### src/rtl/data_fifo_pkg.sv
// data_fifo_pkg: shared pointer-width helper and operation decode type for data_fifo_n.
package data_fifo_pkg;
  function automatic int ptr_w(input int depth);
    return $clog2(depth);
  endfunction
  typedef enum logic [1:0] {FIFO_IDLE, FIFO_WR, FIFO_RD, FIFO_RW} fifo_op_e;
endpackage

### src/rtl/data_fifo_mem.sv
// data_fifo_mem: DEPTH x N storage, one clocked write port and one asynchronous read port.
module data_fifo_mem #(
  parameter int N     = 16,
  parameter int DEPTH = 4,
  parameter int AW    = 2
) (
  input  logic          CLK,
  input  logic          we,
  input  logic [AW-1:0] wa,
  input  logic [N-1:0]  wd,
  input  logic [AW-1:0] ra,
  output logic [N-1:0]  rd
);
  logic [N-1:0] mem [DEPTH];
  always_ff @(posedge CLK)
    if (we) mem[wa] <= wd;
  assign rd = mem[ra];
endmodule

### src/rtl/data_fifo_n.sv
// data_fifo_n: synchronous first-word-fall-through FIFO of N-bit words.
// Define DATA_FIFO_HWM_EN to add the registered high-water-mark output HWM.
module data_fifo_n
  import data_fifo_pkg::*;
#(
  parameter int N     = 16,
  parameter int DEPTH = 4
) (
  input  logic                     CLK,
  input  logic                     RESETN,
  input  logic                     WR_EN,
  input  logic [N-1:0]             WR_DATA,
  output logic                     FULL,
  input  logic                     RD_EN,
  output logic [N-1:0]             RD_DATA,
  output logic                     EMPTY,
  output logic [ptr_w(DEPTH):0]    COUNT,
  output logic                     OVF,
  output logic                     UNF
`ifdef DATA_FIFO_HWM_EN
  ,
  output logic [ptr_w(DEPTH):0]    HWM
`endif
);
  localparam int AW = ptr_w(DEPTH);
  localparam int CW = AW + 1;
  if (DEPTH < 2 || (DEPTH & (DEPTH - 1)) != 0) begin : g_bad_depth
    $error("data_fifo_n: DEPTH must be a power of 2 and >= 2");
  end
  logic [AW-1:0] wr_ptr, rd_ptr;
  logic [CW-1:0] count_nxt;
  logic [N-1:0]  mem_rd;
  logic          wr_ok, rd_ok;
  fifo_op_e      op;
  assign wr_ok = WR_EN && (!FULL || RD_EN);
  assign rd_ok = RD_EN && !EMPTY;
  always_comb begin
    op        = wr_ok ? (rd_ok ? FIFO_RW : FIFO_WR) : (rd_ok ? FIFO_RD : FIFO_IDLE);
    count_nxt = op == FIFO_WR ? COUNT + CW'(1) : op == FIFO_RD ? COUNT - CW'(1) : COUNT;
  end
  data_fifo_mem #(.N(N), .DEPTH(DEPTH), .AW(AW)) u_mem (
    .CLK (CLK),
    .we  (wr_ok && RESETN),
    .wa  (wr_ptr),
    .wd  (WR_DATA),
    .ra  (rd_ptr),
    .rd  (mem_rd)
  );
  // Empty output is held at zero so the downstream register never samples X.
  assign RD_DATA = EMPTY ? '0 : mem_rd;
  always_ff @(posedge CLK) begin
    if (!RESETN) begin
      wr_ptr <= '0;
      rd_ptr <= '0;
      COUNT  <= '0;
      FULL   <= 1'b0;
      EMPTY  <= 1'b1;
      OVF    <= 1'b0;
      UNF    <= 1'b0;
    end else begin
      wr_ptr <= wr_ptr + AW'(wr_ok);
      rd_ptr <= rd_ptr + AW'(rd_ok);
      COUNT  <= count_nxt;
      FULL   <= count_nxt == CW'(DEPTH);
      EMPTY  <= count_nxt == '0;
      OVF    <= WR_EN && !wr_ok;
      UNF    <= RD_EN && !rd_ok;
    end
  end
`ifdef DATA_FIFO_HWM_EN
  always_ff @(posedge CLK) begin
    if (!RESETN) HWM <= '0;
    else if (count_nxt > HWM) HWM <= count_nxt;
  end
`endif
endmodule

### config.mk
export PLATFORM = ihp-sg13g2
export DESIGN_NAME = data_fifo_n
export DESIGN_NICKNAME = d
export VERILOG_FILES = /design/src/rtl/data_fifo_pkg.sv /design/src/rtl/data_fifo_mem.sv /design/src/rtl/data_fifo_n.sv
export SDC_FILE = /design/constraint.sdc
export NUM_CORES = 1
export LEC_CHECK = 0
export ABC_AREA = 0
export BUFFER_PORTS_ARGS = -buffer_cell sg13g2_buf_2
export CORE_UTILIZATION = 45
export CTS_CLUSTER_DIAMETER = 30
export DETAILED_ROUTE_END_ITERATION = 10
export PLACE_DENSITY = 0.66
export SLEW_MARGIN = 20
export SYNTH_ARGS = -nofsm -noshare
export SYNTH_HDL_FRONTEND = slang
export SYNTH_HIERARCHICAL = 1
export SYNTH_SLANG_ARGS = --single-unit
### constraint.sdc
create_clock -name CLK -period 1.8 [get_ports CLK]
set_input_delay 0.18 -clock CLK [delete_from_list [all_inputs] [get_ports CLK]]
set_output_delay 0.18 -clock CLK [all_outputs]
set_load 0.05 [all_outputs]
### ihp-sg13g2_excerpts/config.mk
# Excerpt of ihp-sg13g2/config.mk
# The design's config.mk overrides what is set with ?=.
export DONT_USE_CELLS += \
sg13g2_lgcp_1 \
sg13g2_sighold \
sg13g2_slgcp_1 \
sg13g2_dfrbp_2
export IO_PLACER_V ?= Metal2
export IO_PLACER_H ?= Metal3
export MIN_ROUTING_LAYER    ?= Metal2
export MAX_ROUTING_LAYER    ?= Metal5
### ihp-sg13g2_excerpts/tech.lef
# Excerpt of ihp-sg13g2/lef/sg13g2_tech.lef
LAYER Metal2
  TYPE ROUTING ;
  DIRECTION VERTICAL ;
  PITCH 0.48 ;
  WIDTH 0.20 ;
END Metal2
LAYER Metal3
  TYPE ROUTING ;
  DIRECTION HORIZONTAL ;
  PITCH 0.42 ;
  WIDTH 0.20 ;
END Metal3
LAYER Metal4
  TYPE ROUTING ;
  DIRECTION VERTICAL ;
  PITCH 0.48 ;
  WIDTH 0.20 ;
END Metal4
LAYER Metal5
  TYPE ROUTING ;
  DIRECTION HORIZONTAL ;
  PITCH 0.42 ;
  WIDTH 0.20 ;
END Metal5
# Excerpt of ihp-sg13g2/lef/sg13g2_stdcell.lef
SITE CoreSite
  CLASS CORE ;
  SIZE 0.48 BY 3.78 ;
END CoreSite
### ihp-sg13g2_excerpts/setRC.tcl
# Excerpt of ihp-sg13g2/setRC.tcl
# Resistance in kohm and capacitance in pF, per um of wire. Final timing uses extracted values instead.
set_layer_rc -layer Metal2 -resistance 2.53519E-03 -capacitance 1.69121E-04
set_layer_rc -layer Metal3 -resistance 1.54329E-03 -capacitance 1.82832E-04
set_layer_rc -layer Metal4 -resistance 6.31424E-04 -capacitance 1.66454E-04
set_layer_rc -layer Metal5 -resistance 6.84051E-04 -capacitance 8.57431E-05
set_wire_rc -signal -resistance 2.07259E-03 -capacitance 1.73072E-04
set_wire_rc -clock -resistance 2.48603E-03 -capacitance 1.44812E-04
### ihp-sg13g2_excerpts/cells.lib
/* An excerpt, not the whole library; the values are those that the flow read. Cells: for some kinds
   of gate, the type with the most instances after synthesis of the first run. Some cells of the
   worst setup path after synthesis of the first run are included. Some of that path's arcs have
   their delay table, with only the index points near the path's slews and loads. Of an arc's
   conditions, only those that set its delay on the path are kept. Everything else is left out. */
/* ihp-sg13g2/lib/sg13g2_stdcell_typ_1p20V_25C.lib */
library (sg13g2_stdcell_typ_1p20V_25C) {
  delay_model : table_lookup;
  capacitive_load_unit (1,pf);
  leakage_power_unit : "1pW";
  time_unit : "1ns";
  voltage_unit : "1V";
  input_threshold_pct_fall : 50;
  input_threshold_pct_rise : 50;
  nom_temperature : 25;
  nom_voltage : 1.2;
  output_threshold_pct_fall : 50;
  output_threshold_pct_rise : 50;
  slew_lower_threshold_pct_fall : 20;
  slew_lower_threshold_pct_rise : 20;
  slew_upper_threshold_pct_fall : 80;
  slew_upper_threshold_pct_rise : 80;
  operating_conditions (sg13g2_stdcell_typ_1p20V_25C) {
    process : 1;
    temperature : 25;
    voltage : 1.2;
  }
  lu_table_template (TIMING_DELAY_7x7ds1) {
    variable_1 : input_net_transition;
    variable_2 : total_output_net_capacitance;
  }
  cell (sg13g2_buf_8) {
    area : 23.5872;
    cell_leakage_power : 692.69;
    pin (X) {
      direction : "output";
      function : "A";
      timing () {
        related_pin : "A";
        timing_sense : positive_unate;
        timing_type : combinational;
        cell_rise (TIMING_DELAY_7x7ds1) {
          index_1 ("0.174, 0.3294");
          index_2 ("0.001, 0.1872, 0.312");
          values ( \
            "0.118276, 0.194256, 0.23788", \
            "0.153844, 0.234287, 0.277558" \
          );
        }
      }
    }
    pin (A) {
      direction : "input";
      capacitance : 0.00856578;
      rise_capacitance : 0.00870885;
      fall_capacitance : 0.00842272;
    }
  }
  cell (sg13g2_dfrbpq_1) {
    area : 48.9888;
    cell_leakage_power : 510.516;
    pin (Q) {
      direction : "output";
      function : "IQ";
    }
    pin (CLK) {
      direction : "input";
      capacitance : 0.00276968;
      rise_capacitance : 0.00296935;
      fall_capacitance : 0.00253673;
    }
    pin (D) {
      direction : "input";
      capacitance : 0.00141962;
      rise_capacitance : 0.00140953;
      fall_capacitance : 0.00142972;
    }
    pin (RESET_B) {
      direction : "input";
      capacitance : 0.00508666;
      rise_capacitance : 0.00509659;
      fall_capacitance : 0.00507838;
    }
    ff (IQ,IQN) {
      clear : "RESET_B'";
      clocked_on : "CLK";
      next_state : "D";
    }
  }
  cell (sg13g2_inv_4) {
    area : 10.8864;
    pin (Y) {
      direction : "output";
      function : "!(A)";
      timing () {
        related_pin : "A";
        timing_sense : negative_unate;
        timing_type : combinational;
        cell_fall (TIMING_DELAY_7x7ds1) {
          index_1 ("0.0186, 0.0966, 0.174, 0.3294");
          index_2 ("0.001, 0.0936");
          values ( \
            "0.0162646, 0.0721143", \
            "0.0319803, 0.117677", \
            "0.0399339, 0.151627", \
            "0.0498548, 0.202455" \
          );
        }
      }
    }
    pin (A) {
      direction : "input";
      capacitance : 0.0112211;
      rise_capacitance : 0.0114223;
      fall_capacitance : 0.0110198;
    }
  }
  cell (sg13g2_mux2_1) {
    area : 18.144;
    cell_leakage_power : 246.339;
    pin (X) {
      direction : "output";
      function : "(!S*A0)+(S*A1)";
      timing () {
        related_pin : "S";
        timing_sense : negative_unate;
        timing_type : combinational;
        when : "(A0 * !A1)";
        cell_fall (TIMING_DELAY_7x7ds1) {
          index_1 ("0.0186, 0.0966, 0.174");
          index_2 ("0.001, 0.0234");
          values ( \
            "0.138607, 0.204684", \
            "0.171992, 0.237997", \
            "0.193266, 0.259153" \
          );
        }
      }
    }
    pin (A0) {
      direction : "input";
      capacitance : 0.00278055;
      rise_capacitance : 0.00282301;
      fall_capacitance : 0.00273808;
    }
    pin (A1) {
      direction : "input";
      capacitance : 0.00288461;
      rise_capacitance : 0.0029269;
      fall_capacitance : 0.00284232;
    }
    pin (S) {
      direction : "input";
      capacitance : 0.00505031;
      rise_capacitance : 0.00509659;
      fall_capacitance : 0.00500403;
    }
  }
  cell (sg13g2_nand2b_1) {
    area : 9.072;
    pin (Y) {
      direction : "output";
      function : "!(!A_N*B)";
      timing () {
        related_pin : "B";
        timing_sense : negative_unate;
        timing_type : combinational;
        cell_rise (TIMING_DELAY_7x7ds1) {
          index_1 ("0.0966, 0.174, 0.3294, 0.6408");
          index_2 ("0.001, 0.0234, 0.039");
          values ( \
            "0.0523392, 0.133828, 0.178331", \
            "0.0661732, 0.168479, 0.217948", \
            "0.0846568, 0.222798, 0.284512", \
            "0.107456, 0.302077, 0.38495" \
          );
        }
      }
    }
    pin (A_N) {
      direction : "input";
      capacitance : 0.00224218;
      rise_capacitance : 0.0022721;
      fall_capacitance : 0.00221226;
    }
    pin (B) {
      direction : "input";
      capacitance : 0.00302537;
      rise_capacitance : 0.00314371;
      fall_capacitance : 0.00290704;
    }
  }
  cell (sg13g2_nand3_1) {
    area : 9.072;
    cell_leakage_power : 87.1848;
    pin (Y) {
      direction : "output";
      function : "!(A*B*C)";
    }
    pin (A) {
      direction : "input";
      capacitance : 0.00287977;
      rise_capacitance : 0.00291574;
      fall_capacitance : 0.0028438;
    }
    pin (B) {
      direction : "input";
      capacitance : 0.00300949;
      rise_capacitance : 0.00311491;
      fall_capacitance : 0.00290407;
    }
    pin (C) {
      direction : "input";
      capacitance : 0.00297917;
      rise_capacitance : 0.00310025;
      fall_capacitance : 0.00285809;
    }
  }
  cell (sg13g2_nor2b_1) {
    area : 9.072;
    cell_leakage_power : 130.258;
    pin (Y) {
      direction : "output";
      function : "!(A+!B_N)";
    }
    pin (A) {
      direction : "input";
      capacitance : 0.00292348;
      rise_capacitance : 0.00299738;
      fall_capacitance : 0.00284958;
    }
    pin (B_N) {
      direction : "input";
      capacitance : 0.00226593;
      rise_capacitance : 0.00229613;
      fall_capacitance : 0.00223574;
    }
  }
}
# Use of the excerpt's cells after synthesis of the first run
synth_cells_by_type:
  columns: ["lib_cell", "count", "area_um2"]
  rows:
  - ["dfrbpq_1", 75, 3674.2]
  - ["mux2_1", 52, 943.5]
  - ["nor2b_1", 18, 163.3]
  - ["buf_8", 7, 165.1]
  - ["nand3_1", 7, 63.5]
  - ["inv_4", 1, 10.9]
  - ["nand2b_1", 1, 9.1]
  - ["types not in the excerpt (25)", 89, 1476.9]
  - ["total", 250, 6506.4]

# Worst setup path after synthesis of the first run, arc by arc
# No wires, ideal clock.
synth_launch:
  path_kind: "register to register"
  launch_clk_at_ns: 0.0000
synth_path_arcs:
  columns: ["lib_cell", "arc", "edge_in_out", "input_slew_ns", "fanout", "output_load_pF", "arc_delay_ns"]
  rows:
  - ["dfrbpq_1", "CLK -> Q", "rise -> fall", 0.0000, 5, 0.0610, 0.2835]
  - ["nand2b_1", "B -> Y", "fall -> rise", 0.1908, 4, 0.0124, 0.1224]
  - ["nand2_1", "B -> Y", "rise -> fall", 0.0955, 2, 0.0079, 0.0917]
  - ["nor2_1", "B -> Y", "fall -> rise", 0.0636, 3, 0.0172, 0.1499]
  - ["inv_4", "A -> Y", "rise -> fall", 0.1614, 2, 0.0116, 0.0510]
  - ["nor3_2", "A -> Y", "fall -> rise", 0.0370, 7, 0.0392, 0.2471]
  - ["buf_8", "A -> X", "rise -> rise", 0.2774, 10, 0.0510, 0.1631]
  - ["mux2_1", "S -> X", "rise -> fall", 0.0490, 1, 0.0014, 0.1529]
synth_capture:
  arrival_ns: 1.2617
  required_time_ns: 1.6784
  path_slack_ns: 0.4167

==> results summary, run 1 <==
The worst IR drop on VDD is 6890 µV. The first routing iteration left 110 violations. The area of the multi-input gates came out at 2540 µm².

The transition at the pin with the smallest max-transition slack is 0.334 ns. Traced cell by cell, the critical path runs through buf_1 -> mux4_1 -> nor2b_1 -> buf_2. The count of final hold-check violations is 0. By area the synthesized netlist is led by dfrbpq_1 (56%), mux2_1 (15%), mux4_1 (9.4%). Across the routed clock network, the largest skew measured is 0.00222 ns. The leakage power is 435 nW.

The buffers inserted during post-CTS setup optimization is 0. Summing internal, switching and leakage power gives 0.00492 W. The maximum level of the CTS H-tree came out at 4. Setup repair after global routing left no endpoint under its margin.

The via count of the first global-routing pass came out at 2388. The final-report max-slew violation count came out at 0. The final reports fail on fanout limit. The routability congestion estimate from global placement came out at 0.488. The library cell contributing the largest single delay on the critical path is mux4_1.

The instance count along the most critical hold path is 2. The worst setup slack for register-to-register paths is 0.37 ns. For this run, design rule violations remaining after detail routing come to 0. The pre-CTS worst setup slack is 0.252 ns. The total inserted antenna cells is 0. The number of warning messages in the yosys log is 4. In the final routing, the length of wire on Metal2 measures 5.34 mm. The destination of the worst register-to-register timing path is u_mem/mem[0][5]. Setup slack on the critical path of the routed design comes to 0.255 ns. The net count of the finished layout is 414. In this run the cell area of the synthesized design comes to between 6000 and 7000 µm². The cell count after synthesis came out at 250.

The initial antenna violation count is 0. The critical path in this run is classified as reg -> out. The biggest area contributor in the post-synthesis netlist is dfrbpq_1. Yosys instantiated no cell more often than dfrbpq_1. The starting density of the core came out at a little under half.

Entering global routing, the biggest net connects 17 pins. The per-cell via count in the routed design came out at 5.43. After layout, the minimum clock period comes to 1.55 ns. From synthesis to final layout, the design area changed by 19.7%. The post-route netlist has 20.9% of its cells at a drive strength greater than 1. After routing the design area is 7790 µm².

The remaining antenna violation count after routing is 0. Synthesis instantiated 32 different standard cells from the library. The worst reg-to-reg path cell count came out at 7. The worst setup path is captured at an output pin. The fraction of synthesized cell area taken by the top area cell type came out at 56.5%. Clock-pin slew was measured on the worst setup and hold paths at 0.03 ns. Across the run, the number of max-cap violations was 0. Post-CTS repair changed the size of 0 cells. The total length of routed Metal3 wires came out at approximately 4.7 mm.

The sum of routed wire length over all layers came out at 10.1 mm. Summed over all layers, the global routing overflow is 0. The worst relative slew slack came out at between 80% and 90%.

The worst register-to-register path begins at FULL. The global router's overall resource usage came out at between 6 and 7%. The tree is rooted in a buf_4. The mean cell area of the mapped netlist came out at 26.0 µm². The first-pass GRT wire length came out at 16.1 mm.

The average routed wire per standard cell is 25.4 µm. The kind of launch point of the worst setup path is a register. The maximum clock frequency is 647 MHz. The clock reaches the later pin of the worst-skew pair after about 0.33 ns.

The number of rows created at floorplan is 31. Measured along the x axis, the die boundary spans 155 µm. The number of input and output port buffers inserted came out at 42. The first TritonRoute pass finished after 4 iterations. The hold buffer count at cts is 0. The endpoint required time on the critical path came out at 1.62 ns.

The critical path's largest stage delay came out at 0.31 ns. The number of failing setup endpoints in the final timing report came out at 0. TritonCTS built the clock tree. Fill cells in the final layout number 738. By count the netlist is led by dfrbpq_1 (75), mux2_1 (52), nor2b_1 (18). The data arrival time of the critical path came out at 1.37 ns. The max-fanout violation count is 1. For hold timing, the worst endpoint is EMPTY. Among cell families on the critical path, the largest total delay comes from buffers and inverters. For this design the ratio of total power to cell area is 631 nW/µm². The wire length on Metal4 is between 60 and 70 µm. The overall via count from detail_route is around 2200. In the synthesized netlist the dominant register cell turns out to be dfrbpq_1. The total area inside the core boundary comes to 14000 µm². The total area of sequential cells came out at 3670 µm². The number of I/O pins came out at 43.

The die outline height came out at ~160 µm. The flow ran to the end, but the final reports show violations. The die covers 24100 µm². The number of buffers created by CTS came out at 17. After legalization and detailed placement, the total HPWL measured 7.64 mm. The worst hold path begins at RESETN. The worst hold path belongs to the class in -> reg.

In this run the worst path has a maximum fanout of 6. The clock passes through at most 2 buffers. The count of clock tree sinks is 75. The number of tap cells inserted is 0. The proportion of synthesized chip area in sequential cells came out at 56.5%. The total cell area at the placement stage came out at roughly 7400 µm². In this run the number of cells on the critical path is 4. The register bit total from synthesis is 75. The final sum of negative setup slack is 0 ns. The final period utilization came out at 85.8%. The critical path buffer and inverter count came out at 2.
==> registers in the layout, indices dropped and copies added (netlist names) <==
register / cells
u_mem/mem: 64
COUNT: 3
rd_ptr: 2
wr_ptr: 2
EMPTY: 1
FULL: 1
OVF: 1
UNF: 1
==> worst register-to-register path: cells and delay by family (launching register included) <==
kind                   cells  stage delay [ns]
and+or+nand+nor            4             0.67
buffers and inverters      2             0.26
muxes                      1             0.19
DFF                        1             0.21
==> worst max path at each step <==
stage                          from               to  slack [ns]
after floorplan                FULL  u_mem/mem[0][0]        0.42
after global placement        RD_EN  u_mem/mem[0][5]        0.32
after detailed placement      RD_EN  u_mem/mem[0][5]        0.25
after CTS                 rd_ptr[1]       RD_DATA[4]        0.21
after global routing      rd_ptr[1]       RD_DATA[4]        0.13
final                     rd_ptr[0]       RD_DATA[6]        0.25
==> layout make-up <==
class | count | share of cell area (%)
multi-input combinational | 152 | 32.7
inverter | 6 | 0.512
sequential | 75 | 47.2
clock buffer | 17 | 5.03
timing repair buffer | 67 | 7.29
clock inverter | 5 | 0.349
tie | 75 | 6.99
==> cells in the final DEF, fill, tap and decap left out <==
cell type | synthesis | routed
a21o_1 | 1 | 1
a21oi_1 | 3 | 3
a21oi_2 | 1 | 1
and3_1 | 3 | 3
buf_1 | 2 | 22
buf_2 | 6 | 45
buf_4 | 0 | 1
buf_8 | 7 | 16
dfrbpq_1 | 75 | 75
inv_1 | 4 | 9
inv_2 | 1 | 1
inv_4 | 1 | 1
mux2_1 | 52 | 52
mux2_2 | 12 | 12
mux4_1 | 16 | 16
nand2_1 | 6 | 6
nand2b_1 | 1 | 1
nand2b_2 | 1 | 1
nand3_1 | 7 | 7
nand4_1 | 3 | 3
nor2_1 | 6 | 6
nor2b_1 | 18 | 18
nor2b_2 | 1 | 1
nor3_1 | 3 | 3
nor3_2 | 3 | 3
nor4_1 | 3 | 3
nor4_2 | 1 | 1
o21ai_1 | 2 | 2
or3_1 | 2 | 2
or4_1 | 1 | 1
tiehi | 2 | 75
xnor2_1 | 3 | 3
xor2_1 | 3 | 3
==> stage by stage <==
| stage | std cells | util, % | hold WS [ns] |
|---|---|---|---|
| 5_1_grt | 397 | 55.6 | 0.0152 |
| 3_5_place_dp | 375 | 52.6 | 0.310 |
| 2_1_floorplan | 323 | - | 0.262 |
| 6_report | 397 | 55.6 | 0.0360 |
| 3_3_place_gp | 375 | 52.6 | 0.309 |
| 4_1_cts | 397 | 55.6 | 0.0232 |
==> metal layers <==
metal / vias up / global-route usage [%] / part of all wire, %
Metal5: - / 0 / 0
Metal4: 0 / 0 / 0.66
Metal3: 13 / 10.1 / 46
Metal2: 943 / 14.8 / 53
Metal1: 1199 / - / -
==> logic make-up (layout without fill, tap and decap cells) <==
family          Yosys count  in the layout  share of synthesized area (%)
flops                    75             75                           56.5
simple gates             59             59                           9.09
other cells               2             75                          0.223
xor+xnor                  6              6                           1.34
compound gates            7              7                           1.12
mux                      80             80                           27.6
buf+inv                  21             95                           4.21
==> report_power, final <==
| group | internal, W | switching [W] |
|---|---|---|
| registers | 0.00285 | 0.000155 |
| logic | 0.000467 | 0.000321 |
| clock network | 0.000677 | 0.000445 |
Power figures use the tool's default switching activity.
==> inputs of run 2 (changes only) <==
- ABC_CLOCK_PERIOD_IN_PS: default -> 1800
- CORE_UTILIZATION: 45 -> 30
- PLACE_DENSITY: 0.66 -> default
==> results summary, run 2 (synthesis results as in run 1) <==
The run finished, with violations left. The checks that failed: fanout limit. The largest net degree at the start of global routing was 17 (unchanged). The post-route non-filler standard cell count is 392 (-1.3%). The clock latency reported for the late side of the worst-skew pair came out at 0.29 ns (-0.04 ns).

The layout overhead on the synthesized area is 24.9%. The buffers inserted during post-CTS setup optimization is 0 (unchanged). The sum of routed wire length over all layers came out at 10.6 mm (+5.0%). The number of iterations in the first detailed-routing pass came out at 4 (unchanged). The number of tap cells inserted came out at 0 (unchanged). The register ranked first by flip-flop count is u_mem/mem. The final period utilization is 89.2% (+3.3 points).

The first-pass GRT wire length is 16.6 mm (+2.9%). The clock skew after layout came out at 0.00871 ns (+0.00648 ns). The count of clock tree sinks is 75 (unchanged).

The worst hold slack is 0.0639 ns (+0.0280 ns). The global route total overflow came to 0 (unchanged). Setup repair after global routing left no endpoint under its margin. The maximum level of the CTS H-tree was 4 (unchanged). The minimum clock period after layout was 1.60 ns (+0.0596 ns). The per-cell via count in the routed design came to 5.37 (-1.1%).

The number of failing setup endpoints in the final timing report is 0 (unchanged). The worst relative slew slack is 85.7% (-1.0 points). The clock transition at the registers of the reported paths is 0.03 ns (about the same). The final total power came out at 0.00570 W (+16%). The total of fill cells in the finished design came out at 1272 (+72%). The maximum buffer depth of the clock tree came out at 2 (unchanged). The final-report max-slew violation count is 0 (unchanged). The transition at the pin with the smallest max-transition slack came out at 0.360 ns (+0.0251 ns). The starting density of the core is 30.8% (-16 points). The overall via count from detail_route is 2105 (-2.3%). The number of nets in the layout is 409 (-1.2%). The total power per unit cell area came out at 701 nW/µm² (+11%). The library cells used most frequently in the layout, excluding fill and tap cells, are dfrbpq_1 (75), tiehi (75), mux2_1 (52), buf_2 (42). The average routed wire per standard cell came out at 27.0 µm (+6.3%). The total placed cells including tap cells is 370 (-1.3%). The TritonCTS clock tree is built. The signal on the critical path passes through buf_4 -> mux4_1 -> nor2b_1 -> buf_2.

The number of input and output port buffers inserted is 42 (unchanged). The endpoint required time on the critical path came out at 1.62 ns (about the same). The die footprint is 33200 µm² (+38%).

The flip-flop count of the largest register after layout is 64 (unchanged). The routability congestion estimate from global placement came out at 0.482 (-1.1%). The worst hold path belongs to the class in -> reg. The cell at the root of the clock tree is buf_8. The pre-CTS worst setup slack is 0.286 ns (+0.0336 ns). The number of gates resized after CTS came to 0 (unchanged). The maximum clock frequency is 623 MHz (-3.7%). The hold buffer count at cts came out at 0 (unchanged). The type of destination of the critical path is an output pin. The minimum setup slack in the final design came out at 0.195 ns (-0.0596 ns). The ratio of cells with drive above 1 in the final layout was 20.9% (about the same). The initial antenna violation count is 0 (unchanged). The final sum of negative setup slack is 0 ns (unchanged). The number of buffers created by CTS is 17 (unchanged). The count of max-cap constraint violations is 0 (unchanged).

The total inserted antenna cells came out at 0 (unchanged). The critical path is of the reg -> out type. The leakage power came out at 866 nW (+99%). The library cell contributing the largest single delay on the critical path is dfrbpq_1. The worst IR drop on VDD is 4060 µV (-41%). STA classifies the critical path startpoint as a register. The critical path's largest stage delay came out at 0.40 ns (+0.09 ns).

The total DRC errors in the routed layout came out at 0 (unchanged). The total half-perimeter wirelength after legalization and detailed placement is 8.05 mm (+5.3%). The number of rows created at floorplan was 38 (+23%). The number of I/O pins came out at 43 (unchanged).

The data arrival time of the critical path came out at 1.42 ns (+0.05 ns). The global router's overall resource usage is 4.52% (-1.6 points). The die width is 182 µm (+17%). The remaining antenna violation count after routing is 0 (unchanged).

The core footprint is 21100 µm² (+51%). The die outline height came to 182 µm (+17%). The max-fanout violation count is 1 (unchanged). The initial detailed-routing violation count came out at 67 (-39%). The peak fanout along the critical path came to 7 (+1). The count of final hold-check violations came out at 0 (unchanged). The via count of the first global-routing pass was 2372 (-0.67%). The largest registers in the layout are u_mem/mem: 64 flops, COUNT: 3 flops.
## run 2: cell types whose count changed in the layout (fill, tap and decap cells not counted)
cell and delta:
buf_8 -14, buf_1 -4, buf_16 +16, buf_2 -3
## run 2: layer usage
layer	up-vias	GRT usage [%]	wire length [µm]
Metal4	0	0	25
Metal1	1182	-	-
Metal3	10	7.38	4680
Metal2	913	11.1	5890
Metal5	-	0	0
## run 2: critical path: cells and delay by family (launching register included)
kind          cells  cell delay (ns)
buf+inv           2             0.41
flops             1             0.40
mux               1             0.24
simple gates      1             0.08
## run 2: per-stage QoR
stage,area (µm²),util [%]
detailed placement,7350,34.8
global route,8130,38.5
global placement,7350,34.8
finish,8130,38.5
floorplan,7040,-
CTS,8130,38.5
## run 2: worst paths after layout
| path | startpoint | endpoint | slack [ns] | cells after the start |
|---|---|---|---|---|
| hold reg to reg | u_mem/mem[2][9] | u_mem/mem[2][9] | 0.31 | 1 |
| hold / removal | RESETN | EMPTY | 0.06 | 2 |
| setup reg to reg | FULL | u_mem/mem[1][5] | 0.39 | 7 |
| setup / recovery | rd_ptr[0] | RD_DATA[1] | 0.20 | 4 |
## run 2: power by group
group          switching (W)  internal [W]  total, W
logic               0.000323      0.000469  0.000791
clock network       0.000553       0.00134   0.00189
registers           0.000163       0.00286   0.00302
## run 2: layout make-up
type | instances | area, µm² | area share, %
flip-flops and latches | 75 | 3670 | 45.2
clock buffers | 17 | 749 | 9.22
clock inverters | 5 | 27.2 | 0.335
tie cells | 75 | 544 | 6.70
inverters | 6 | 39.9 | 0.491
repair buffers | 62 | 550 | 6.76
multi-input cells | 152 | 2540 | 31.3
==> inputs of run 3 (changes only) <==
- CORE_MARGIN: default -> 20
- CORE_UTILIZATION: 30 -> 45
- PLACE_DENSITY: default -> 0.66
==> results summary, run 3 (synthesis results as in run 1) <==
The tree is rooted in a buf_4. The die footprint is 25700 µm² (-23%). The transition at the pin with the smallest max-transition slack is 0.290 ns (-0.0693 ns). The start-to-end type of the worst setup path is reg -> out. The worst setup path is captured at an output pin. The worst reg-to-reg path cell count came to 7 (unchanged). The die width came out at 160 µm (-12%). The maximum level of the CTS H-tree was 4 (unchanged).

The leakage power is 438 nW (-49%). The buffers inserted during post-CTS setup optimization is 0 (unchanged). The total cell area at the placement stage is 7350 µm² (about the same). The average routed wire per standard cell came out at 26.0 µm (-3.8%). The total power per unit cell area is 633 nW/µm² (-9.7%).

The final period utilization came out at 92.1% (+2.9 points). The global-route Metal2 utilization came out at 14.0% (+3.0 points). The number of failing setup endpoints in the final timing report is 0 (unchanged).

The critical path goes through buf_1 -> mux4_1 -> nor2b_1 -> buf_2. The post-route Metal2 wirelength came out at 5.43 mm (-7.8%). The total inserted antenna cells is 0 (unchanged). The sum of routed wire length over all layers came out at 10.2 mm (-3.3%).

The count of max-cap constraint violations is 0 (unchanged). The critical path buffer and inverter count is 2 (unchanged). The starting density of the core was 46.3% (+15 points). The ratio of cells with drive above 1 in the final layout came out at 21.1% (+0.15 points). The worst register-to-register path begins at FULL. The initial antenna violation count came to 0 (unchanged). The destination of the worst register-to-register timing path is u_mem/mem[1][3].

The first-pass GRT wire length came out at 16.4 mm (-1.1%). In the final layout, the registers with the most flip-flops are u_mem/mem: 64 flops, COUNT: 3 flops. The number of iterations in the first detailed-routing pass is 4 (unchanged). Metal2 is the most crowded layer. The die outline height came out at 160 µm (-12%).

The number of rows created at floorplan is 31 (-18%). The hold buffer count at cts was 0 (unchanged). The fraction of Metal4 tracks used by global routing is 0% (unchanged). The number of buffers created by CTS is 17 (unchanged). The number of nets in the layout came out at 411 (+0.49%). The remaining antenna violation count after routing came out at 0 (unchanged). The critical path depth in cells came out at 4 (unchanged). The wire length on Metal4 is 35 µm (+40%).

The path with the worst hold slack has its endpoint at EMPTY. The Metal3 usage came out at 9.57% (+2.2 points). The worst hold slack is 0.0261 ns (-0.0378 ns).

For this design, the slowest cell found on the critical path is dfrbpq_1. The cell family contributing the most delay on the critical path is buffers and inverters. The number of gates resized after CTS came out at 0 (unchanged). TritonCTS built the clock tree. The post-route cell area was 7770 µm² (-4.4%). The data arrival time of the critical path came to 1.48 ns (+0.06 ns). The clock latency reported for the late side of the worst-skew pair is 0.33 ns (+0.04 ns). The flip-flop count of the largest register after layout came out at 64 (unchanged). The core footprint is 14100 µm² (-33%). The layout overhead on the synthesized area came out at 19.4%. The global route total overflow came out at 0 (unchanged). The max-fanout violation count came out at 1 (unchanged). The global router's overall resource usage is 5.77% (+1.3 points). Setup repair after global routing left no endpoint under its margin. The endpoint required time on the critical path was 1.62 ns (about the same).

The path class of the lowest-slack min-delay path is in -> reg. The routability congestion estimate from global placement was 0.501 (+3.8%). The via count of the first global-routing pass is 2437 (+2.7%). The total of fill cells in the finished design came out at 748 (-41%). The register with the most flip-flops in the final layout is u_mem/mem. The number of tap cells inserted is 0 (unchanged). The total length of routed Metal3 wires is 4.78 mm (+2.1%). The startpoint identified for the worst hold timing path is RESETN.

The minimum clock period after layout is 1.66 ns (+0.0529 ns). The run finished, with violations left. The count of final hold-check violations is 0 (unchanged). The instance count along the most critical hold path is 2 (unchanged). The total DRC errors in the routed layout was 0 (unchanged). The critical path's largest stage delay is 0.36 ns (-0.04 ns). The clock transition at the registers of the reported paths came out at 0.03 ns (about the same). The maximum clock frequency came out at 603 MHz (-3.2%). The overall via count from detail_route came out at 2198 (+4.4%).

The total half-perimeter wirelength after legalization and detailed placement is 7.73 mm (-3.9%). The largest net degree at the start of global routing came out at 17 (unchanged). STA classifies the critical path startpoint as a register. The final total power came out at 0.00492 W (-14%). The per-cell via count in the routed design was 5.58 (+3.9%). The initial detailed-routing violation count came out at 85 (+27%).

The count of clock tree sinks came out at 75 (unchanged). The number of I/O pins came out at 43 (unchanged). The maximum buffer depth of the clock tree came out at 2 (unchanged). The worst IR drop on VDD is 9020 µV (+120%). The library cells used most frequently in the layout, excluding fill and tap cells, are dfrbpq_1 (75), tiehi (75), mux2_1 (52), buf_2 (45), buf_1 (19).

The checks that failed: fanout limit. The worst relative slew slack came out at 88.4% (+2.8 points). The peak fanout along the critical path was 8 (+1). The final sum of negative setup slack was 0 ns (unchanged).

The final-report max-slew violation count came out at 0 (unchanged). The number of input and output port buffers inserted is 42 (unchanged). The worst setup slack for register-to-register paths is 0.42 ns (+0.03 ns). The clock skew after layout came out at 0.00427 ns (-0.00444 ns).
==> run 3: cell types whose count changed in the layout (fill, tap and decap cells not counted), sizes merged <==
cell	before	now
buf	79	81
==> run 3: worst max-delay path by stage <==
| stage | start | endpoint |
|---|---|---|
| 6_report | rd_ptr[0] | RD_DATA[10] |
| 5_1_grt | rd_ptr[0] | RD_DATA[10] |
| 4_1_cts | rd_ptr[0] | RD_DATA[10] |
| 3_5_place_dp | RD_EN | u_mem/mem[1][3] |
| 3_3_place_gp | RD_EN | u_mem/mem[0][5] |
| 2_1_floorplan | FULL | u_mem/mem[0][0] |
==> run 3: per-stage QoR <==
stage	cells	setup slack (ns)	utilization (%)
final	394	0.142	55.2
after global routing	394	0.0637	55.2
after CTS	394	0.122	55.2
after detailed placement	372	0.327	52.3
after global placement	372	0.373	52.3
after floorplan	323	0.417	-
==> run 3: final cells by class <==
cell class / instances / area, µm² / area share, %
Tie cell: 75 / 544 / 7.01
Clock buffer: 17 / 392 / 5.05
Timing Repair Buffer: 64 / 546 / 7.03
Multi-Input combinational cell: 152 / 2540 / 32.7
Clock inverter: 5 / 27.2 / 0.350
Inverter: 6 / 39.9 / 0.514
Sequential cell: 75 / 3670 / 47.3
==> run 3: power by group <==
group	switching, W	internal, W	total, W
clock	0.000441	0.000677	0.00112
combinational	0.000319	0.000465	0.000784
sequential	0.000164	0.00285	0.00302
==> run 3: per-layer routing <==
metal	share of wire, %	up-vias
Metal5	0	-
Metal4	0.34	0
Metal3	47	14
Metal2	53	996
Metal1	-	1188
